Note: the PDK is modified. The flow below ran on ASAP7 with modified .lib files, in which the cells' delays, pin capacitances and power were randomly rescaled. The results are therefore not those of the original ASAP7. The other PDK files (.lef, .gds, wire RC) are unchanged.

--- src/rtl/quaffle_controller.sv ---
// quaffle_controller: per-frame ball motion, wall/paddle bounces, scoring and game-over for the VGA pong field
module quaffle_controller #(
  parameter int SPEED        = 2,
  parameter int SERVE_FRAMES = 60,
  parameter int WIN_SCORE    = 7,
  parameter int PADDLE_H     = 64
) (
  input  logic       clk,
  input  logic       reset_n,
  input  logic       frame_tick,
  input  logic [9:0] team1_ver_pos,
  input  logic [9:0] team2_ver_pos,
  output logic [9:0] ball_x,
  output logic [9:0] ball_y,
  output logic       ball_visible,
  output logic [3:0] team1_score,
  output logic [3:0] team2_score,
  output logic       game_over
);
  localparam int CW = $clog2(SERVE_FRAMES + 1);
  typedef enum logic [1:0] {SERVE, PLAY, SCORED, OVER} state_t;
  state_t state, state_nx;
  logic [CW-1:0] cnt, cnt_nx;
  logic dx_pos, dy_pos, dx_nx, dy_nx, vis_nx, over_nx;
  logic [9:0] x_nx, y_nx;
  logic [3:0] s1_nx, s2_nx;
  logic [10:0] x11, y11, p1, p2;
  logic ov1, ov2, edge_r, edge_l, miss;
  assign x11 = {1'b0, ball_x};
  assign y11 = {1'b0, ball_y};
  assign p1 = {1'b0, team1_ver_pos};
  assign p2 = {1'b0, team2_ver_pos};
  // 11-bit arithmetic so off-screen paddle positions cannot wrap into an overlap
  assign ov1 = (y11 + 11'd8 > p1) && (y11 < p1 + 11'(PADDLE_H));
  assign ov2 = (y11 + 11'd8 > p2) && (y11 < p2 + 11'(PADDLE_H));
  assign edge_r = x11 + 11'(SPEED) > 11'd608;
  assign edge_l = x11 < 11'(24 + SPEED);
  assign miss = dx_pos ? edge_r && !ov2 : edge_l && !ov1;
  always_comb begin
    state_nx = state;
    cnt_nx = cnt;
    x_nx = ball_x;
    y_nx = ball_y;
    dx_nx = dx_pos;
    dy_nx = dy_pos;
    vis_nx = ball_visible;
    over_nx = game_over;
    s1_nx = team1_score;
    s2_nx = team2_score;
    if (frame_tick) begin
      case (state)
        SERVE: begin
          state_nx = (cnt == CW'(SERVE_FRAMES - 1)) ? PLAY : SERVE;
          cnt_nx = (cnt == CW'(SERVE_FRAMES - 1)) ? '0 : cnt + CW'(1);
        end
        PLAY: begin
          if (miss) begin
            state_nx = SCORED;
            vis_nx = 1'b0;
            s1_nx = dx_pos ? team1_score + 4'd1 : team1_score;
            s2_nx = dx_pos ? team2_score : team2_score + 4'd1;
          end else begin
            if (dy_pos) begin
              y_nx = (y11 + 11'(SPEED) > 11'd472) ? 10'd472 : ball_y + 10'(SPEED);
              dy_nx = !(y11 + 11'(SPEED) > 11'd472);
            end else begin
              y_nx = (ball_y < 10'(SPEED)) ? 10'd0 : ball_y - 10'(SPEED);
              dy_nx = ball_y < 10'(SPEED);
            end
            if (dx_pos) begin
              x_nx = edge_r ? 10'd608 : ball_x + 10'(SPEED);
              dx_nx = !edge_r;
            end else begin
              x_nx = edge_l ? 10'd24 : ball_x - 10'(SPEED);
              dx_nx = edge_l;
            end
          end
        end
        SCORED: begin
          // dx still points at the team that conceded, so the serve heads toward them
          if (team1_score == 4'(WIN_SCORE) || team2_score == 4'(WIN_SCORE)) begin
            state_nx = OVER;
            over_nx = 1'b1;
          end else begin
            state_nx = SERVE;
            vis_nx = 1'b1;
            x_nx = 10'd316;
            y_nx = 10'd236;
          end
        end
        default: ;
      endcase
    end
  end
  always_ff @(posedge clk) begin
    if (!reset_n) begin
      state <= SERVE;
      cnt <= '0;
      ball_x <= 10'd316;
      ball_y <= 10'd236;
      dx_pos <= 1'b1;
      dy_pos <= 1'b1;
      ball_visible <= 1'b1;
      game_over <= 1'b0;
      team1_score <= 4'd0;
      team2_score <= 4'd0;
    end else begin
      state <= state_nx;
      cnt <= cnt_nx;
      ball_x <= x_nx;
      ball_y <= y_nx;
      dx_pos <= dx_nx;
      dy_pos <= dy_nx;
      ball_visible <= vis_nx;
      game_over <= over_nx;
      team1_score <= s1_nx;
      team2_score <= s2_nx;
    end
  end
endmodule

--- config.mk ---
export PLATFORM = asap7
export DESIGN_NAME = quaffle_controller
export DESIGN_NICKNAME = d
export VERILOG_FILES = /design/src/rtl/quaffle_controller.sv
export SDC_FILE = /design/constraint.sdc
export NUM_CORES = 1
export LEC_CHECK = 0
export BUFFER_PORTS_ARGS = -buffer_cell BUFx4_ASAP7_75t_R
export CAP_MARGIN = 30
export CORE_MARGIN = 1
export CORE_UTILIZATION = 55
export CORNER = TC
export DETAILED_ROUTE_END_ITERATION = 10
export PLACE_DENSITY = 0.79
export REMOVE_ABC_BUFFERS = 1
export SYNTH_ARGS = -nofsm -noshare
export SYNTH_HDL_FRONTEND = slang
export SYNTH_SLANG_ARGS = --single-unit
export TC_NLDM_LIB_FILES = /design/modified/asap7sc7p5t_AO_RVT_TT_nldm_211120.lib /design/modified/asap7sc7p5t_INVBUF_RVT_TT_nldm_220122.lib /design/modified/asap7sc7p5t_OA_RVT_TT_nldm_211120.lib /design/modified/asap7sc7p5t_SIMPLE_RVT_TT_nldm_211120.lib /design/modified/asap7sc7p5t_SEQ_RVT_TT_nldm_220123.lib
--- constraint.sdc ---
# times in ps, capacitances in fF
create_clock -name clk -period 870 [get_ports clk]
set_input_delay 87 -clock clk [delete_from_list [all_inputs] [get_ports clk]]
set_output_delay 87 -clock clk [all_outputs]
set_load 2 [all_outputs]
--- asap7_excerpts/config.mk ---
# Excerpt of asap7/config.mk
# A value set with ?= is a default, which the design's own settings replace.
export DONT_USE_CELLS          = *x1p*_ASAP7* *xp*_ASAP7*
export DONT_USE_CELLS          += SDF* ICG*
export IO_PLACER_H             ?= M4
export IO_PLACER_V             ?= M5
export PLACE_DENSITY ?= 0.60
export MIN_ROUTING_LAYER       ?= M2
export MIN_CLK_ROUTING_LAYER   ?= M4
export MAX_ROUTING_LAYER       ?= M7
--- asap7_excerpts/tech.lef ---
# Excerpt of asap7/lef/asap7_tech_1x_201209.lef
LAYER M2
  TYPE ROUTING ;
  DIRECTION HORIZONTAL ;
  WIDTH 0.018 ;
  PITCH 0.045 0.036 ;
END M2
LAYER M3
  TYPE ROUTING ;
  DIRECTION VERTICAL ;
  PITCH 0.036 ;
  WIDTH 0.018 ;
END M3
LAYER M4
  TYPE ROUTING ;
  DIRECTION HORIZONTAL ;
  PITCH 0.048 ;
  WIDTH 0.024 ;
END M4
LAYER M5
  TYPE ROUTING ;
  DIRECTION VERTICAL ;
  PITCH 0.048 ;
  WIDTH 0.024 ;
END M5
LAYER M6
  TYPE ROUTING ;
  DIRECTION HORIZONTAL ;
  PITCH 0.064 ;
  WIDTH 0.032 ;
END M6
LAYER M7
  TYPE ROUTING ;
  DIRECTION VERTICAL ;
  PITCH 0.064 ;
  WIDTH 0.032 ;
  TYPE ROUTING ;
  DIRECTION VERTICAL ;
END M7
# Excerpt of asap7/lef/asap7sc7p5t_28_R_1x_220121a.lef
SITE asap7sc7p5t
  CLASS CORE ;
  SIZE 0.054 BY 0.270 ;
END asap7sc7p5t
--- asap7_excerpts/setRC.tcl ---
# Excerpt of asap7/setRC.tcl
# Resistance in kohm and capacitance in fF, per um of wire. Final timing uses extracted values instead.
set_layer_rc -layer M2 -resistance 4.62311E-02 -capacitance 1.84542E-01
set_layer_rc -layer M3 -resistance 3.63251E-02 -capacitance 1.53955E-01
set_layer_rc -layer M4 -resistance 2.03083E-02 -capacitance 1.89434E-01
set_layer_rc -layer M5 -resistance 1.93005E-02 -capacitance 1.71593E-01
set_layer_rc -layer M6 -resistance 1.18619E-02 -capacitance 1.76146E-01
set_layer_rc -layer M7 -resistance 1.25311E-02 -capacitance 1.47030E-01
set_wire_rc -signal -resistance 3.23151E-02 -capacitance 1.73323E-01
set_wire_rc -clock -resistance 5.13971E-02 -capacitance 1.44549E-01
--- asap7_excerpts/modified/cells.lib ---
/* modified .lib (not the original values) */
/* Excerpt of the modified library that the flow read. Cells: for some kinds of gate, the type with
   the most total area after synthesis of the first run. Some cells of the worst setup path after
   synthesis of the first run are included. Delay tables are given for some arcs of that path, cut
   to the rows and columns near its slews and loads. Of an arc's conditions, only those that set its
   delay on the path are kept. Further tables are examples, with their first few index points only.
   Units and nominal conditions, the same in each file, are given once. Other cells, attributes and
   tables are omitted. */
/* /design/modified/asap7sc7p5t_AO_RVT_TT_nldm_211120.lib (modified) */
library (asap7sc7p5t_AO_RVT_TT_nldm_211120) {
  delay_model : table_lookup;
  capacitive_load_unit (1,ff);
  leakage_power_unit : "1pW";
  time_unit : "1ps";
  voltage_unit : "1V";
  nom_voltage : 0.7;
  lu_table_template (delay_template_7x7_x1) {
    variable_1 : input_net_transition;
    variable_2 : total_output_net_capacitance;
  }
  cell (AO21x1_ASAP7_75t_R) {
    area : 0.08748;
    leakage_power () {
      value : 53.3865;
    }
    pin (Y) {
      direction : output;
      function : "(A1 * A2) + (B)";
    }
    pin (A1) {
      direction : input;
      capacitance : 0.461501;
      rise_capacitance : 0.461501;
      fall_capacitance : 0.454408;
    }
    pin (A2) {
      direction : input;
      capacitance : 0.473117;
      rise_capacitance : 0.473117;
      fall_capacitance : 0.472776;
    }
    pin (B) {
      direction : input;
      capacitance : 0.473712;
      rise_capacitance : 0.468543;
      fall_capacitance : 0.473712;
    }
  }
  cell (AOI211x1_ASAP7_75t_R) {
    area : 0.17496;
    pin (Y) {
      direction : output;
      function : "(!A1 * !B * !C) + (!A2 * !B * !C)";
      timing () {
        related_pin : "A2";
        timing_sense : negative_unate;
        timing_type : combinational;
        cell_rise (delay_template_7x7_x1) {
          index_1 ("10, 20");
          index_2 ("0.72, 1.44");
          values ( \
            "21.0904, 27.381", \
            "24.0624, 30.4508" \
          );
        }
      }
    }
    pin (A1) {
      direction : input;
      capacitance : 0.681722;
      rise_capacitance : 0.67509;
      fall_capacitance : 0.681722;
    }
    pin (A2) {
      direction : input;
      capacitance : 0.751198;
      rise_capacitance : 0.738097;
      fall_capacitance : 0.751198;
    }
    pin (B) {
      direction : input;
      capacitance : 0.730958;
      rise_capacitance : 0.719579;
      fall_capacitance : 0.730958;
    }
    pin (C) {
      direction : input;
      capacitance : 0.800278;
      rise_capacitance : 0.800278;
      fall_capacitance : 0.799713;
    }
  }
}
/* /design/modified/asap7sc7p5t_INVBUF_RVT_TT_nldm_220122.lib (modified) */
library (asap7sc7p5t_INVBUF_RVT_TT_nldm_211120) {
  lu_table_template (delay_template_7x7_x1) {
    variable_1 : input_net_transition;
    variable_2 : total_output_net_capacitance;
  }
  cell (BUFx2_ASAP7_75t_R) {
    area : 0.0729;
    leakage_power () {
      value : 90.0412;
    }
    pin (Y) {
      direction : output;
      function : "A";
    }
    pin (A) {
      direction : input;
      capacitance : 0.550307;
      rise_capacitance : 0.550307;
      fall_capacitance : 0.550257;
    }
  }
  cell (BUFx3_ASAP7_75t_R) {
    area : 0.08748;
    pin (Y) {
      direction : output;
      function : "A";
      timing () {
        related_pin : "A";
        timing_sense : positive_unate;
        timing_type : combinational;
        cell_rise (delay_template_7x7_x1) {
          index_1 ("10, 20, 40");
          index_2 ("1.44, 2.88, 5.76");
          values ( \
            "17.2791, 19.6981, 23.959", \
            "20.6033, 22.9983, 27.2306", \
            "25.8834, 28.3497, 32.6528" \
          );
        }
      }
    }
    pin (A) {
      direction : input;
      capacitance : 0.648478;
      rise_capacitance : 0.648478;
      fall_capacitance : 0.648453;
    }
  }
  cell (INVx1_ASAP7_75t_R) {
    area : 0.04374;
    leakage_power () {
      value : 25.0678;
    }
    pin (Y) {
      direction : output;
      function : "!A";
      timing () {
        related_pin : "A";
        timing_sense : negative_unate;
        timing_type : combinational;
        cell_rise (delay_template_7x7_x1) {
          index_1 ("5, 10, 20");
          index_2 ("0.72, 1.44, 2.88");
          values ( \
            "10.4989, 14.9587, 23.6748", \
            "13.223, 17.6562, 26.3156", \
            "17.6217, 23.2083, 32.1702" \
          );
        }
      }
    }
    pin (A) {
      direction : input;
      capacitance : 0.712917;
      rise_capacitance : 0.712917;
      fall_capacitance : 0.712594;
    }
  }
}
/* /design/modified/asap7sc7p5t_OA_RVT_TT_nldm_211120.lib (modified) */
library (asap7sc7p5t_OA_RVT_TT_nldm_211120) {
  lu_table_template (delay_template_7x7_x1) {
    variable_1 : input_net_transition;
    variable_2 : total_output_net_capacitance;
  }
  power_lut_template (power_template_7x7_x1) {
    variable_1 : input_transition_time;
    variable_2 : total_output_net_capacitance;
  }
  cell (OA21x2_ASAP7_75t_R) {
    area : 0.10206;
    leakage_power () {
      value : 94.2457;
    }
    pin (Y) {
      direction : output;
      function : "(A1 * B) + (A2 * B)";
      timing () {
        related_pin : "A1";
        timing_sense : positive_unate;
        timing_type : combinational;
        cell_rise (delay_template_7x7_x1) {
          index_1 ("5, 10, 20, 40");
          index_2 ("1.44, 2.88");
          values ( \
            "25.6626, 30.1495", \
            "27.513, 31.9968", \
            "31.5404, 35.9562", \
            "38.3333, 42.8446" \
          );
        }
      }
      internal_power () {
        related_pin : "B";
        when : "(!A1 * A2)";
        rise_power (power_template_7x7_x1) {
          index_1 ("5, 10, 20");
          index_2 ("1.44, 2.88");
          values ( \
            "0.224838, 0.235703", \
            "0.220045, 0.230582", \
            "0.214628, 0.219506" \
          );
        }
      }
    }
    pin (A1) {
      direction : input;
      capacitance : 0.593512;
      rise_capacitance : 0.585445;
      fall_capacitance : 0.593512;
    }
    pin (A2) {
      direction : input;
      capacitance : 0.625833;
      rise_capacitance : 0.624799;
      fall_capacitance : 0.625833;
    }
    pin (B) {
      direction : input;
      capacitance : 0.61274;
      rise_capacitance : 0.61274;
      fall_capacitance : 0.604669;
    }
  }
}
/* /design/modified/asap7sc7p5t_SIMPLE_RVT_TT_nldm_211120.lib (modified) */
library (asap7sc7p5t_SIMPLE_RVT_TT_nldm_211120) {
  lu_table_template (delay_template_7x7_x1) {
    variable_1 : input_net_transition;
    variable_2 : total_output_net_capacitance;
  }
  power_lut_template (power_template_7x7_x1) {
    variable_1 : input_transition_time;
    variable_2 : total_output_net_capacitance;
  }
  cell (AND3x1_ASAP7_75t_R) {
    area : 0.08748;
    leakage_power () {
      value : 45.342;
    }
    pin (Y) {
      direction : output;
      function : "(A * B * C)";
    }
    pin (A) {
      direction : input;
      capacitance : 0.513087;
      rise_capacitance : 0.512519;
      fall_capacitance : 0.513087;
    }
    pin (B) {
      direction : input;
      capacitance : 0.481123;
      rise_capacitance : 0.481123;
      fall_capacitance : 0.470758;
    }
    pin (C) {
      direction : input;
      capacitance : 0.480492;
      rise_capacitance : 0.480492;
      fall_capacitance : 0.469171;
    }
  }
  cell (AND4x1_ASAP7_75t_R) {
    area : 0.10206;
    pin (Y) {
      direction : output;
      function : "(A * B * C * D)";
      timing () {
        related_pin : "D";
        timing_sense : positive_unate;
        timing_type : combinational;
        cell_rise (delay_template_7x7_x1) {
          index_1 ("20, 40");
          index_2 ("0.72, 1.44");
          values ( \
            "31.7348, 35.8465", \
            "34.3096, 38.4757" \
          );
        }
      }
    }
    pin (A) {
      direction : input;
      capacitance : 0.517319;
      rise_capacitance : 0.516313;
      fall_capacitance : 0.517319;
    }
    pin (B) {
      direction : input;
      capacitance : 0.480693;
      rise_capacitance : 0.480693;
      fall_capacitance : 0.470817;
    }
    pin (C) {
      direction : input;
      capacitance : 0.477894;
      rise_capacitance : 0.477894;
      fall_capacitance : 0.466398;
    }
    pin (D) {
      direction : input;
      capacitance : 0.493968;
      rise_capacitance : 0.493968;
      fall_capacitance : 0.482678;
    }
  }
  cell (FAx1_ASAP7_75t_R) {
    area : 0.20412;
    pin (CON) {
      direction : output;
      function : "(!A * !B) + (!A * !CI) + (!B * !CI)";
      timing () {
        related_pin : "CI";
        timing_sense : negative_unate;
        timing_type : combinational;
        when : "(!A * B)";
        cell_rise (delay_template_7x7_x1) {
          index_1 ("20, 40");
          index_2 ("1.44, 2.88");
          values ( \
            "44.3437, 61.8085", \
            "54.4434, 71.9164" \
          );
        }
      }
    }
    pin (SN) {
      direction : output;
      function : "(A * B * !CI) + (A * !B * CI) + (!A * B * CI) + (!A * !B * !CI)";
    }
    pin (A) {
      direction : input;
      capacitance : 1.79042;
      rise_capacitance : 1.78682;
      fall_capacitance : 1.79042;
    }
    pin (B) {
      direction : input;
      capacitance : 1.95678;
      rise_capacitance : 1.95594;
      fall_capacitance : 1.95678;
    }
    pin (CI) {
      direction : input;
      capacitance : 1.46457;
      rise_capacitance : 1.46245;
      fall_capacitance : 1.46457;
    }
  }
  cell (MAJx2_ASAP7_75t_R) {
    area : 0.13122;
    leakage_power () {
      value : 151.414;
    }
    pin (Y) {
      direction : output;
      function : "(A * B) + (A * C) + (B * C)";
    }
    pin (A) {
      direction : input;
      capacitance : 0.585666;
      rise_capacitance : 0.585309;
      fall_capacitance : 0.585666;
    }
    pin (B) {
      direction : input;
      capacitance : 1.10516;
      rise_capacitance : 1.09639;
      fall_capacitance : 1.10516;
    }
    pin (C) {
      direction : input;
      capacitance : 0.93983;
      rise_capacitance : 0.93983;
      fall_capacitance : 0.939014;
    }
  }
  cell (NAND2x1_ASAP7_75t_R) {
    area : 0.08748;
    leakage_power () {
      value : 52.0042;
    }
    pin (Y) {
      direction : output;
      function : "(!A) + (!B)";
      timing () {
        related_pin : "A";
        timing_sense : negative_unate;
        timing_type : combinational;
        cell_rise (delay_template_7x7_x1) {
          index_1 ("5, 10");
          index_2 ("0.72, 1.44, 2.88");
          values ( \
            "11.5186, 14.8088, 21.2263", \
            "13.4227, 16.8209, 23.217" \
          );
        }
      }
    }
    pin (A) {
      direction : input;
      capacitance : 1.109;
      rise_capacitance : 1.109;
      fall_capacitance : 1.06845;
    }
    pin (B) {
      direction : input;
      capacitance : 1.10917;
      rise_capacitance : 1.1075;
      fall_capacitance : 1.10917;
    }
  }
  cell (NOR2x1_ASAP7_75t_R) {
    area : 0.08748;
    leakage_power () {
      value : 40.2108;
    }
    pin (Y) {
      direction : output;
      function : "(!A * !B)";
      timing () {
        related_pin : "B";
        timing_sense : negative_unate;
        timing_type : combinational;
        cell_fall (delay_template_7x7_x1) {
          index_1 ("20, 40");
          index_2 ("1.44, 2.88");
          values ( \
            "17.6526, 23.6417", \
            "23.2935, 31.1831" \
          );
        }
      }
    }
    pin (A) {
      direction : input;
      capacitance : 0.89121;
      rise_capacitance : 0.857731;
      fall_capacitance : 0.89121;
    }
    pin (B) {
      direction : input;
      capacitance : 0.90529;
      rise_capacitance : 0.90529;
      fall_capacitance : 0.903092;
    }
  }
  cell (OR3x1_ASAP7_75t_R) {
    area : 0.08748;
    leakage_power () {
      value : 56.3083;
    }
    pin (Y) {
      direction : output;
      function : "(A) + (B) + (C)";
      timing () {
        related_pin : "A";
        timing_sense : positive_unate;
        timing_type : combinational;
        cell_fall (delay_template_7x7_x1) {
          index_1 ("20, 40, 80");
          index_2 ("0.72, 1.44");
          values ( \
            "24.6144, 27.5916", \
            "29.1563, 32.2008", \
            "35.9359, 39.0528" \
          );
        }
      }
    }
    pin (A) {
      direction : input;
      capacitance : 0.532358;
      rise_capacitance : 0.532358;
      fall_capacitance : 0.530471;
    }
    pin (B) {
      direction : input;
      capacitance : 0.497756;
      rise_capacitance : 0.487569;
      fall_capacitance : 0.497756;
    }
    pin (C) {
      direction : input;
      capacitance : 0.498013;
      rise_capacitance : 0.486876;
      fall_capacitance : 0.498013;
    }
  }
  cell (TIELOx1_ASAP7_75t_R) {
    area : 0.04374;
    leakage_power () {
      value : 1.20858;
    }
    pin (L) {
      direction : output;
      function : "0";
    }
  }
  cell (XNOR2x2_ASAP7_75t_R) {
    area : 0.16038;
    leakage_power () {
      value : 158.48;
    }
    pin (Y) {
      direction : output;
      function : "(A * B) + (!A * !B)";
      timing () {
        related_pin : "A";
        timing_sense : positive_unate;
        timing_type : combinational;
        when : "B";
        cell_rise (delay_template_7x7_x1) {
          index_1 ("5, 10");
          index_2 ("1.44, 2.88, 5.76");
          values ( \
            "21.6738, 25.3315, 31.6131", \
            "22.8165, 26.4738, 32.7566" \
          );
        }
      }
      internal_power () {
        related_pin : "B";
        when : "!A";
        rise_power (power_template_7x7_x1) {
          index_1 ("5, 10, 20");
          index_2 ("1.44, 2.88");
          values ( \
            "0.768815, 0.781121", \
            "0.762599, 0.774395", \
            "0.753446, 0.765242" \
          );
        }
      }
    }
    pin (A) {
      direction : input;
      capacitance : 0.914296;
      rise_capacitance : 0.910289;
      fall_capacitance : 0.914296;
    }
    pin (B) {
      direction : input;
      capacitance : 0.883927;
      rise_capacitance : 0.883927;
      fall_capacitance : 0.785624;
    }
  }
}
/* /design/modified/asap7sc7p5t_SEQ_RVT_TT_nldm_220123.lib (modified) */
library (asap7sc7p5t_SEQ_RVT_TT_nldm_220123) {
  lu_table_template (delay_template_7x7) {
    variable_1 : input_net_transition;
    variable_2 : total_output_net_capacitance;
  }
  power_lut_template (passive_power_template_7x1) {
    variable_1 : input_transition_time;
  }
  cell (DFFHQNx1_ASAP7_75t_R) {
    area : 0.2916;
    leakage_power () {
      value : 167.708;
    }
    pin (QN) {
      direction : output;
      function : "IQN";
      timing () {
        related_pin : "CLK";
        timing_sense : non_unate;
        timing_type : rising_edge;
        cell_rise (delay_template_7x7) {
          index_1 ("5, 10");
          index_2 ("2.88, 5.76");
          values ( \
            "63.2766, 77.3826", \
            "65.1135, 79.2176" \
          );
        }
      }
    }
    pin (CLK) {
      direction : input;
      capacitance : 0.384536;
      rise_capacitance : 0.384318;
      fall_capacitance : 0.384536;
      internal_power () {
        when : "(!D * !QN)";
        fall_power (passive_power_template_7x1) {
          index_1 ("5, 10");
          values ( \
            "0.717296, 0.713006" \
          );
        }
      }
    }
    pin (D) {
      direction : input;
      capacitance : 0.452646;
      rise_capacitance : 0.452646;
      fall_capacitance : 0.450122;
    }
    ff (IQN,IQNN) {
      clocked_on : "CLK";
      next_state : "!D";
    }
  }
}
(results with the modified .lib)
; Cells and area after synthesis of the first run, for the excerpt's cell types
[synth_cells_by_type]
columns = lib_cell, count, area_um2
row1 = DFFHQNx1, 38, 11.081
row2 = XNOR2x2, 29, 4.651
row3 = OA21x2, 39, 3.980
row4 = AO21x1, 35, 3.062
row5 = OR3x1, 30, 2.624
row6 = NAND2x1, 29, 2.537
row7 = INVx1, 53, 2.318
row8 = AND3x1, 26, 2.274
row9 = BUFx2, 31, 2.260
row10 = AND4x1, 17, 1.735
row11 = MAJx2, 13, 1.706
row12 = NOR2x1, 13, 1.137
row13 = AOI211x1, 5, 0.875
row14 = BUFx3, 5, 0.437
row15 = FAx1, 1, 0.204
row16 = TIELOx1, 1, 0.044
row17 = types not in the excerpt (27), 139, 16.723
row18 = total, 504, 57.649

; Worst setup path after synthesis of the first run, arc by arc
; No wires, ideal clock.
[synth_launch]
path_type = register to register
launch_clock_arrival_ps = 0.0
[synth_path_arcs]
columns = lib_cell, arc, edge_in_out, input_transition_ps, output_load_fF, arc_delay_ps, out_arrival_ps
row1 = DFFHQNx1, CLK -> QN, rise -> rise, 0.0, 5.23, 72.9, 72.9
row2 = BUFx2, A -> Y, rise -> rise, 59.8, 5.78, 41.3, 114.2
row3 = OR5x1, C -> Y, rise -> rise, 30.4, 0.55, 21.3, 135.6
row4 = BUFx2, A -> Y, rise -> rise, 8.6, 4.25, 24.9, 160.4
row5 = NOR2x1, B -> Y, rise -> fall, 22.7, 1.46, 18.5, 179.0
row6 = FAx1, CI -> CON, fall -> rise, 24.8, 2.64, 61.3, 240.2
row7 = FAx1, CON -> SN, rise -> fall, 115.2, 0.53, 38.0, 278.2
row8 = OR3x1, A -> Y, fall -> fall, 51.2, 1.24, 33.3, 311.5
row9 = AOI211x1, A2 -> Y, fall -> rise, 13.7, 0.49, 20.2, 331.7
row10 = AND4x1, D -> Y, rise -> rise, 38.5, 0.95, 35.4, 367.1
row11 = AO21x1, A2 -> Y, rise -> rise, 16.8, 1.78, 36.5, 403.6
row12 = AND2x2, A -> Y, rise -> rise, 29.1, 2.52, 27.3, 431.0
row13 = AO21x1, A2 -> Y, rise -> rise, 16.5, 0.65, 29.0, 460.0
row14 = BUFx3, A -> Y, rise -> rise, 16.0, 5.00, 24.8, 484.8
row15 = BUFx3, A -> Y, rise -> rise, 19.1, 5.72, 26.9, 511.7
row16 = AND4x1, C -> Y, rise -> rise, 21.2, 0.59, 31.1, 542.7
row17 = OA21x2, A1 -> Y, rise -> rise, 13.8, 0.45, 26.0, 568.7
[synth_capture]
arrival_time_ps = 568.7
required_ps = 848.7
slack_ps = 280.0

(results with the modified .lib)
==> impl_metrics.csv, run 1 <==
group,metric,value,unit
clock_network,cts_sinks,38,
critical_path,worst_path_dominant_cell_family,"compound AO/OA/AOI/OAI gates",
clock_network,clkTransAtPathRegs,33,ps
timing,achievable-frequency,1.41,GHz
clock_network,post_cts_resized,0,
floorplan,die-area,150,µm²
floorplan,design.core.area,102,µm²
placed_design,gp_routability_congestion,0.575,
logic_synthesis,post_synth_and_or_nand_nor_area_fraction,0.293,
clock_network,cts_tree,"done",
global_route,grt_start_max_net_pins,26,
critical_path,timing.critical_path.depth,10,
hold_path,hold_class,"in -> reg",
outcome,outcome,"finished, final reports clean",
timing,period_needed,707,ps
finish,numnets_final,546,
global_route,grt_pass1_vias,4204,
logic_synthesis,synth-async-reset-ratio,0,
routing,drt-vias-per-instance,7.62,
floorplan,core.rowCount,37,
logic_synthesis,yosysUniqueCellTypes,43,
timing,timing.clock.skew,4.73,ps
critical_path,worst_path_max_delay_cell,"FAx1_ASAP7_75t_R",
logic_synthesis,netlist_instances,504,
timing,timing_worst_slew_pin_value,181,ps
logic_synthesis,synth-warning-count,1,
critical_path,crit_chain,"INVx1 -> FAx1 -> OR3x1 -> AOI211x1 -> AND4x1 -> AO21x1 -> AND2x2 -> AO21x1 -> AND2x4 -> AO221x1",
critical_path,critPathCaptureType,"flip-flop",
logic_synthesis,yosys-top-cells-area,"DFFHQNx1_ASAP7_75t_R (19%), XNOR2x2_ASAP7_75t_R (8.1%), OA21x2_ASAP7_75t_R (6.9%)",
critical_path,worst_ep_required_time,908,ps
hold_path,hold-path-cell-count,2,
clock_network,postCtsSetupRepairBufs,0,
routing,dr_wl_m4,135,µm
power_and_ir_drop,power_density,1870,nW/µm²
logic_synthesis,top_flip_flop_cell_by_instance_count_after_synthesis,"DFFHQNx1_ASAP7_75t_R",
routing,dr_wl_m3,549,µm
critical_path,timing.setup.critical_path_class,"reg -> reg",
routing,detailroute.via_count,4550,
logic_synthesis,syn-cell-area,57.6,µm²
critical_path,start_kind,"flip-flop",
finish,utilization_after_layout,0.611,
critical_path,critical_path.n_buffers_inverters,1,
timing,report.final.slew_viol_count,0,
logic_synthesis,ys_ff_latch,38,
clock_network,cts_max_path_buffers,2,
logic_synthesis,postSynthAreaPerCell,0.114,µm²
routing,drt-pass1-iter-count,4,
clock_network,h-tree-depth,2,
timing,finalHoldViolations,0,
timing,remaining_max_slew_budget_at_the_tightest_pin,0.436,
timing,tns,0,ps
finish,areaGrowthSynthToFinish,8.02,%
routing,initialDrtViolationCount,168,
clock_network,buffer_type_at_the_clock_tree_root,"BUFx2_ASAP7_75t_R",
critical_path,crit_path_max_fanout,16,
logic_synthesis,post-synth-top-count-cell,"INVx1_ASAP7_75t_R",
logic_synthesis,synthAdderAreaFrac,0.0331,
critical_path,worstRegToRegCells,10,
timing,finalHoldWorstSlack,67.6,ps
placed_design,numPortBuffers,50,
timing,rsz0062_at_grt,"false",
clock_network,clk_latency,53,ps
logic_synthesis,synth_comb_area_leader,"simple AND/OR/NAND/NOR gates",
timing,final_min_period_over_clock_period,0.813,
placed_design,place_area,61.6,µm²
routing,final_antenna_net_count,0,
job,max-cap-violations,0,
placed_design,place_hpwl,875,µm
critical_path,critical_path_arrival,745,ps
power_and_ir_drop,power.static_leakage,37.2,nW
logic_synthesis,yosys.area.top_type,"DFFHQNx1_ASAP7_75t_R",
logic_synthesis,synth_compound_area_frac,0.266,
power_and_ir_drop,power.total,0.116,mW
floorplan,pin_count,53,
clock_network,cts_made_buffers,5,
timing,setup-violations-final,0,
global_route,groute.usage.overall,0.0942,
logic_synthesis,synth_largest_type_area_fraction,0.192,
logic_synthesis,netlist_top_cells_count,"INVx1_ASAP7_75t_R (53), OA21x2_ASAP7_75t_R (39), DFFHQNx1_ASAP7_75t_R (38), AO21x1_ASAP7_75t_R (35), BUFx2_ASAP7_75t_R (31)",
floorplan,die_w,12.2,µm
routing,wl,1150,µm
finish,final_cell_area,62.3,µm²
floorplan,floorplan.initialDensity,0.565,
finish,n_antenna_cell,0,
global_route,grt_pass1_wl,1920,µm
finish,post_route_cells_drive_above_1_share,0.402,
critical_path,timing.critical_path.slowest_cell_delay,149,ps
clock_network,cts.hold.buffers_added,0,
routing,remaining_drc_errors,0,
global_route,global_route.overflow_total,0,
logic_synthesis,post_synth_xor_area_fraction,0.115,
routing,routed_wire_length_per_instance,1.92,µm
routing,wl_m2,436,µm
floorplan,fp.dieH,12.2,µm
logic_synthesis,proportion_of_synthesized_chip_area_in_sequential_cells,0.192,
critical_path,cp_common_cell,"AO21x1_ASAP7_75t_R",
power_and_ir_drop,irDropWorstVdd,897,µV
cell families after synthesis:
| family | after synthesis |
|---|---|
| simple gates | 180 |
| compound gates | 135 |
| other cells | 1 |
| flops | 38 |
| xor+xnor | 41 |
| buf+inv | 95 |
| fa+ha+maj | 14 |
state kept, by name (all words and copies together), names as in the netlist:
signal / flops
ball_y: 9
state: 2
team2_score: 4
ball_x: 9
ball_visible: 1
cnt: 6
dy_pos: 1
team1_score: 4
dx_pos: 1
game_over: 1
worst paths after layout:
| check | from | to | slack (ps) |
|---|---|---|---|
| setup / recovery | ball_y[9]$_SDFFE_PN0P_ | ball_x[3]$_SDFFE_PN1P_ | 163 |
| hold / removal | reset_n | ball_x[4]$_SDFFE_PN1P_ | 68 |
| setup reg to reg | ball_y[9]$_SDFFE_PN0P_ | ball_x[3]$_SDFFE_PN1P_ | 163 |
| hold reg to reg | cnt[1]$_SDFFE_PN0P_ | cnt[1]$_SDFFE_PN0P_ | 72 |
layout by cell type (no fill, tap or decap), types with 12 or more instances in the layout:
| cell | Yosys | layout |
|---|---|---|
| XNOR2x2_ASAP7_75t_R | 29 | 29 |
| OR2x2_ASAP7_75t_R | 15 | 15 |
| AND3x1_ASAP7_75t_R | 26 | 26 |
| OR3x1_ASAP7_75t_R | 30 | 30 |
| AND2x2_ASAP7_75t_R | 24 | 24 |
| AO221x1_ASAP7_75t_R | 14 | 14 |
| NAND2x1_ASAP7_75t_R | 29 | 29 |
| MAJx2_ASAP7_75t_R | 13 | 13 |
| OR4x1_ASAP7_75t_R | 12 | 12 |
| BUFx4_ASAP7_75t_R | 0 | 50 |
| OAI21x1_ASAP7_75t_R | 12 | 12 |
| NOR2x1_ASAP7_75t_R | 13 | 13 |
| OA21x2_ASAP7_75t_R | 39 | 39 |
| AO21x1_ASAP7_75t_R | 35 | 35 |
| AND4x1_ASAP7_75t_R | 17 | 17 |
| INVx1_ASAP7_75t_R | 53 | 54 |
| DFFHQNx1_ASAP7_75t_R | 38 | 38 |
power by group:
group	switching, mW	leakage, nW	internal [mW]	total (mW)
clock	0.0156	0.410	0.0139	0.0295
combinational	0.00845	30.8	0.0139	0.0224
sequential	0.000249	6.01	0.0643	0.0646
total	0.0243	37.2	0.0921	0.116
through the flow:
stage,setup WS [ps],std cells
final,163,597
after global routing,136,597
after CTS,173,597
after detailed placement,174,589
after global placement,188,589
after floorplan,232,464
area by class of cell:
class,instances,area [µm²]
Inverter,54,2.38
Fill cell,560,39.7
Clock inverter,2,0.117
Multi-Input combinational cell,370,40.8
Sequential cell,38,11.1
Clock buffer,6,0.510
Tap cell,74,2.16
Timing Repair Buffer,51,5.19
Tie cell,2,0.0875
layer usage:
metal  part of all wire  GRT usage  vias to the layer above
M1                    -          -                     1790
M2                 0.38      0.224                     2435
M3                 0.48      0.189                      293
M4                 0.12     0.0278                       32
M5                0.020     0.0158                        0
M6                    0          0                        0
M7                    0          0                        -
Power figures use the tool's default switching activity.
==> run 2, diff against run 1 <==
--- a/config.mk
+++ b/config.mk
@@ -8,10 +8,10 @@
 export BUFFER_PORTS_ARGS = -buffer_cell BUFx4_ASAP7_75t_R
 export CAP_MARGIN = 30
 export CORE_MARGIN = 1
-export CORE_UTILIZATION = 55
+export CORE_UTILIZATION = 54
 export CORNER = TC
 export DETAILED_ROUTE_END_ITERATION = 10
-export PLACE_DENSITY = 0.79
+export PLACE_DENSITY = 0.81
 export REMOVE_ABC_BUFFERS = 1
 export SYNTH_ARGS = -nofsm -noshare
 export SYNTH_HDL_FRONTEND = slang
==> constraint.sdc (replaced) <==
# times in ps, capacitances in fF
create_clock -name clk -period 607 [get_ports clk]
set_input_delay 60.7 -clock clk [delete_from_list [all_inputs] [get_ports clk]]
set_output_delay 60.7 -clock clk [all_outputs]
set_load 2 [all_outputs]
(results with the modified .lib)
==> impl_metrics.csv, run 2 (synthesis results as in run 1) <==
group,metric,value,unit
hold_path,hold_path_end,"ball_x[2]$_SDFFE_PN1P_",
clock_network,h-tree-depth,2,
placed_design,place_hpwl,902,µm
power_and_ir_drop,power_density,2820,nW/µm²
timing,remaining_max_slew_budget_at_the_tightest_pin,0.550,
clock_network,buffer_type_at_the_clock_tree_root,"BUFx2_ASAP7_75t_R",
power_and_ir_drop,irDropWorstVdd,1360,µV
hold_path,hold_class,"in -> reg",
clock_network,clk_latency,55,ps
critical_path,crit_path_start,"ball_y[3]$_SDFFE_PN1P_",
hold_path,hold-path-cell-count,2,
critical_path,critical_path.reg2reg.startpoint,"ball_y[3]$_SDFFE_PN1P_",
critical_path,regToRegSetupSlack,32,ps
clock_network,cts.hold.buffers_added,0,
routing,dr_wl_m4,133,µm
routing,dr_wl_m3,559,µm
critical_path,critPathCaptureType,"flip-flop",
timing,tns,0,ps
floorplan,design.core.area,102,µm²
clock_network,cts_made_buffers,5,
critical_path,start_kind,"flip-flop",
global_route,grt_pass1_wl,1950,µm
timing,final_min_period_over_clock_period,0.948,
clock_network,cts_tree,"done",
floorplan,pin_count,53,
finish,final_common_cell,"INVx1_ASAP7_75t_R",
clock_network,cts_sinks,38,
global_route,global_route.overflow_total,0,
power_and_ir_drop,combPwrFrac,0.181,
floorplan,fp.dieH,12.3,µm
power_and_ir_drop,power.share.sequential,0.518,
job,max-cap-violations,0,
routing,wl_m2,450,µm
timing,timing_worst_slew_pin_value,144,ps
timing,rsz0062_at_grt,"false",
routing,drt-pass1-iter-count,4,
global_route,groute.usage.overall,0.0948,
critical_path,crit_path_max_fanout,19,
routing,drt-vias-per-instance,7.62,
floorplan,core.rowCount,37,
clock_network,cts_max_path_buffers,2,
global_route,grt_start_max_net_pins,26,
routing,routed_wire_length_per_instance,1.93,µm
clock_network,clkTransAtPathRegs,36,ps
floorplan,die-area,152,µm²
placed_design,placement.setup.worst_slack,40.3,ps
critical_path,critical_path_arrival,619,ps
power_and_ir_drop,power.static_leakage,38.7,nW
power_and_ir_drop,switching_power,0.0367,mW
global_route,grt_pass1_vias,4196,
timing,finalHoldViolations,0,
routing,wl,1170,µm
finish,numnets_final,556,
outcome,outcome,"finished, final reports clean",
timing,setup-violations-final,0,
power_and_ir_drop,switching_share,0.205,
routing,detailroute.via_count,4627,
critical_path,timing.setup.critical_path_class,"reg -> reg",
clock_network,post_cts_resized,0,
placed_design,numPortBuffers,50,
critical_path,worstRegToRegCells,12,
finish,reg.largest.list,"ball_x: 9 flops, ball_y: 9 flops, cnt: 6 flops",
timing,period_needed,575,ps
timing,report.final.slew_viol_count,0,
finish,areaGrowthSynthToFinish,9.84,%
timing,achievable-frequency,1.74,GHz
timing,timing.clock.skew,5.37,ps
timing,final_critical_path_setup_slack,31.7,ps
floorplan,floorplan.initialDensity,0.562,
power_and_ir_drop,cell_internal_power_dissipation,0.142,mW
hold_path,hold_start,"reset_n",
routing,initialDrtViolationCount,139,
critical_path,worst_ep_required_time,650,ps
finish,utilization_after_layout,0.618,
clock_network,postCtsSetupRepairBufs,0,
placed_design,gp_routability_congestion,0.580,
power_and_ir_drop,clock_power_share,0.301,
routing,final_antenna_net_count,0,
floorplan,die_w,12.3,µm
finish,post_route_cells_drive_above_1_share,0.415,
finish,n_antenna_cell,0,
routing,remaining_drc_errors,0,
critical_path,r2r_end,"ball_y[3]$_SDFFE_PN1P_",
routing,route.top_layer_used,"M5",
finish,leading_cell_types_in_the_layout_fill_and_taps_excluded,"INVx1_ASAP7_75t_R (53), BUFx4_ASAP7_75t_R (50), OA21x2_ASAP7_75t_R (39), DFFHQNx1_ASAP7_75t_R (38), AO21x1_ASAP7_75t_R (35)",
## run 2: cell types whose count changed in the layout (fill, tap and decap cells not counted)
cell,previous run,this run
INVx3_ASAP7_75t_R,1,0
BUFx3_ASAP7_75t_R,1,11
BUFx6f_ASAP7_75t_R,1,0
INVx1_ASAP7_75t_R,54,53
INVx2_ASAP7_75t_R,1,3
BUFx16f_ASAP7_75t_R,0,1
## run 2: layout make-up
class | count | area, µm²
Multi-Input combinational cell | 370 | 40.8
Fill cell | 562 | 39.2
Sequential cell | 38 | 11.1
Timing Repair Buffer | 61 | 6.07
Inverter | 54 | 2.38
Tap cell | 74 | 2.16
Clock buffer | 6 | 0.685
Clock inverter | 2 | 0.117
Tie cell | 2 | 0.0875
## run 2: through the flow
step | std cells | instance area (µm²) | hold slack (ps) | power, mW
after floorplan | 464 | 54.3 | 55.1 | 0.118
after global placement | 599 | 62.5 | 72.3 | 0.128
after detailed placement | 599 | 62.5 | 72.6 | 0.129
after CTS | 607 | 63.3 | 39.3 | 0.179
after global routing | 607 | 63.3 | 38.5 | 0.182
final | 607 | 63.3 | 40.4 | 0.179
## run 2: power by group through the flow
| stage | logic (mW) | clock network [mW] | registers, mW |
|---|---|---|---|
| after floorplan | 0.0214 | 0 | 0.0966 |
| after global placement | 0.0318 | 0 | 0.0967 |
| after detailed placement | 0.0321 | 0 | 0.0967 |
| after CTS | 0.0322 | 0.0541 | 0.0925 |
| after global routing | 0.0333 | 0.0565 | 0.0925 |
| final | 0.0323 | 0.0538 | 0.0925 |
## run 2: worst max-delay path, stage by stage (launching register included)
cell	delay (ps)
DFFHQNx1_ASAP7_75t_R	64
BUFx3_ASAP7_75t_R	41
OR4x1_ASAP7_75t_R	38
MAJx2_ASAP7_75t_R	48
AOI21x1_ASAP7_75t_R	17
MAJx2_ASAP7_75t_R	48
AO221x1_ASAP7_75t_R	46
OA211x2_ASAP7_75t_R	52
AO21x2_ASAP7_75t_R	53
AO21x1_ASAP7_75t_R	41
BUFx3_ASAP7_75t_R	33
NAND2x1_ASAP7_75t_R	26
AO221x1_ASAP7_75t_R	46
## run 2: routing by layer
metal,vias up,GRT usage
M2,2455,0.230
M5,0,0.0210
M6,0,0
M3,332,0.187
M7,-,0
M1,1811,-
M4,29,0.0225
## run 2: how the worst max path moves through the flow
stage / to / slack, ps / depth (start not counted)
final: ball_y[3]$_SDFFE_PN1P_ / 32 / 12
after detailed placement: ball_y[3]$_SDFFE_PN1P_ / 40 / 12
after CTS: ball_y[3]$_SDFFE_PN1P_ / 41 / 12
after global placement: ball_y[3]$_SDFFE_PN1P_ / 50 / 12
after floorplan: ball_y[5]$_SDFFE_PN1P_ / -31 / 10
after global routing: ball_y[3]$_SDFFE_PN1P_ / 19 / 12
==> run 3, diff against run 2 <==
--- a/config.mk
+++ b/config.mk
@@ -8,10 +8,10 @@
 export BUFFER_PORTS_ARGS = -buffer_cell BUFx4_ASAP7_75t_R
 export CAP_MARGIN = 30
 export CORE_MARGIN = 1
-export CORE_UTILIZATION = 54
+export CORE_UTILIZATION = 55
 export CORNER = TC
 export DETAILED_ROUTE_END_ITERATION = 10
-export PLACE_DENSITY = 0.81
+export PLACE_DENSITY = 0.79
 export REMOVE_ABC_BUFFERS = 1
 export SYNTH_ARGS = -nofsm -noshare
 export SYNTH_HDL_FRONTEND = slang
==> constraint.sdc (replaced) <==
# times in ps, capacitances in fF
create_clock -name clk -period 720 [get_ports clk]
set_input_delay 72 -clock clk [delete_from_list [all_inputs] [get_ports clk]]
set_output_delay 72 -clock clk [all_outputs]
set_load 2 [all_outputs]
(results with the modified .lib)
==> impl_metrics.csv, run 3 (synthesis results as in run 1) <==
group,metric,value,unit
hold_path,hold_start,"reset_n",
clock_network,cts_max_path_buffers,2,
global_route,grt_pass1_wl,1890,µm
routing,initialDrtViolationCount,111,
global_route,grt_pass1_vias,4236,
clock_network,post_cts_resized,0,
power_and_ir_drop,irDropWorstVdd,1260,µV
critical_path,critical_path.reg2reg.startpoint,"ball_y[6]$_SDFFE_PN1P_",
placed_design,numPortBuffers,50,
timing,timing_worst_slew_pin_value,178,ps
floorplan,design.core.area,102,µm²
finish,final_common_cell,"INVx1_ASAP7_75t_R",
clock_network,cts_made_buffers,5,
outcome,outcome,"finished, final reports clean",
routing,remaining_drc_errors,0,
placed_design,gp_routability_congestion,0.553,
floorplan,die_w,12.2,µm
global_route,groute.usage.overall,0.0931,
global_route,grt_start_max_net_pins,26,
timing,finalHoldWorstSlack,51.6,ps
routing,final_antenna_net_count,0,
finish,numnets_final,555,
timing,finalHoldViolations,0,
timing,rsz0062_at_grt,"false",
critical_path,start_kind,"flip-flop",
floorplan,core.rowCount,37,
finish,area_occupied_by_multi_input_gates,40.8,µm²
finish,post_route_cells_drive_above_1_share,0.412,
critical_path,timing.setup.critical_path_class,"reg -> reg",
critical_path,critical_path_arrival,661,ps
critical_path,crit_path_max_fanout,20,
finish,leading_cell_types_in_the_layout_fill_and_taps_excluded,"INVx1_ASAP7_75t_R (54), BUFx4_ASAP7_75t_R (50), OA21x2_ASAP7_75t_R (39), DFFHQNx1_ASAP7_75t_R (38), AO21x1_ASAP7_75t_R (35)",
critical_path,critPathCaptureType,"flip-flop",
placed_design,place_hpwl,876,µm
floorplan,fp.dieH,12.2,µm
critical_path,crit_path_start,"ball_y[6]$_SDFFE_PN1P_",
clock_network,cts_tree,"done",
finish,areaGrowthSynthToFinish,9.21,%
critical_path,regToRegSetupSlack,99,ps
routing,routed_wire_length_per_instance,1.90,µm
floorplan,die-area,150,µm²
routing,drt-vias-per-instance,7.52,
routing,detailroute.via_count,4559,
clock_network,buffer_type_at_the_clock_tree_root,"BUFx2_ASAP7_75t_R",
finish,reg.largest.list,"ball_x: 9 flops, ball_y: 9 flops, cnt: 6 flops",
floorplan,pin_count,53,
timing,tns,0,ps
critical_path,critical_path.n_buffers_inverters,1,
power_and_ir_drop,power.static_leakage,38.3,nW
critical_path,crit_chain,"BUFx3 -> OR4x1 -> MAJx2 -> AOI21x1 -> MAJx2 -> AO221x1 -> OA211x2 -> AO21x2 -> AO21x1 -> NAND2x1 -> AO221x1",
timing,timing.clock.skew,6.72,ps
job,max-cap-violations,0,
critical_path,worst_path_max_delay_cell,"AO21x1_ASAP7_75t_R",
timing,remaining_max_slew_budget_at_the_tightest_pin,0.445,
timing,final_min_period_over_clock_period,0.863,
clock_network,cts_sinks,38,
critical_path,timing.critical_path.slowest_cell_delay,101,ps
clock_network,clkTransAtPathRegs,33,ps
hold_path,hold_class,"in -> reg",
power_and_ir_drop,power_density,2150,nW/µm²
global_route,global_route.overflow_total,0,
floorplan,floorplan.initialDensity,0.565,
routing,wl,1150,µm
timing,period_needed,621,ps
clock_network,cts.hold.buffers_added,0,
critical_path,worst_ep_required_time,760,ps
timing,report.final.slew_viol_count,0,
clock_network,clk_latency,54,ps
critical_path,worst_path_dominant_cell_family,"compound AO/OA/AOI/OAI gates",
timing,achievable-frequency,1.61,GHz
routing,drt-pass1-iter-count,4,
timing,setup-violations-final,0,
clock_network,h-tree-depth,2,
finish,n_antenna_cell,0,
finish,ff_latch_area,11.1,µm²
clock_network,postCtsSetupRepairBufs,0,
finish,fillCellCount,554,
## run 3: changes by cell type in the layout (fill, tap and decap cells not counted)
cell and delta:
BUFx16f_ASAP7_75t_R -1, INVx1_ASAP7_75t_R +1, BUFx3_ASAP7_75t_R -1
## run 3: per-layer routing
| metal | vias up | track usage | wire length [µm] |
|---|---|---|---|
| M7 | - | 0 | 0 |
| M6 | 0 | 0 | 0 |
| M5 | 0 | 0.0199 | 26 |
| M4 | 31 | 0.0281 | 134 |
| M3 | 307 | 0.187 | 560 |
| M2 | 2413 | 0.217 | 428 |
| M1 | 1808 | - | - |
## run 3: area by class of cell
cell class,count,area share
inverters,54,0.0377
clock inverters,3,0.00255
repair buffers,60,0.0950
clock buffers,5,0.00579
tie cells,2,0.00139
multi-input cells,370,0.647
flip-flops and latches,38,0.176
well taps,74,0.0343
## run 3: metrics by stage
step | total power [mW] | setup slack [ps] | std cells | utilization | cell area [µm²]
after global routing | 0.139 | 83.7 | 606 | 0.617 | 63.0
after floorplan | 0.0995 | 82.0 | 464 | - | 54.3
final | 0.135 | 98.8 | 606 | 0.617 | 63.0
after CTS | 0.136 | 107 | 606 | 0.617 | 63.0
after detailed placement | 0.108 | 107 | 598 | 0.612 | 62.4
after global placement | 0.108 | 116 | 598 | 0.612 | 62.4
## run 3: final timing paths
path,depth (start not counted),to
hold / removal,2,ball_x[4]$_SDFFE_PN1P_
setup / recovery,11,ball_y[3]$_SDFFE_PN1P_
setup reg to reg,11,ball_y[3]$_SDFFE_PN1P_
hold reg to reg,2,cnt[1]$_SDFFE_PN0P_
## run 3: power breakdown
| part | internal, mW | total (mW) | switching (mW) |
|---|---|---|---|
| Clock | 0.0116 | 0.0305 | 0.0188 |
| Sequential | 0.0777 | 0.0780 | 0.000306 |
| Combinational | 0.0168 | 0.0269 | 0.0101 |
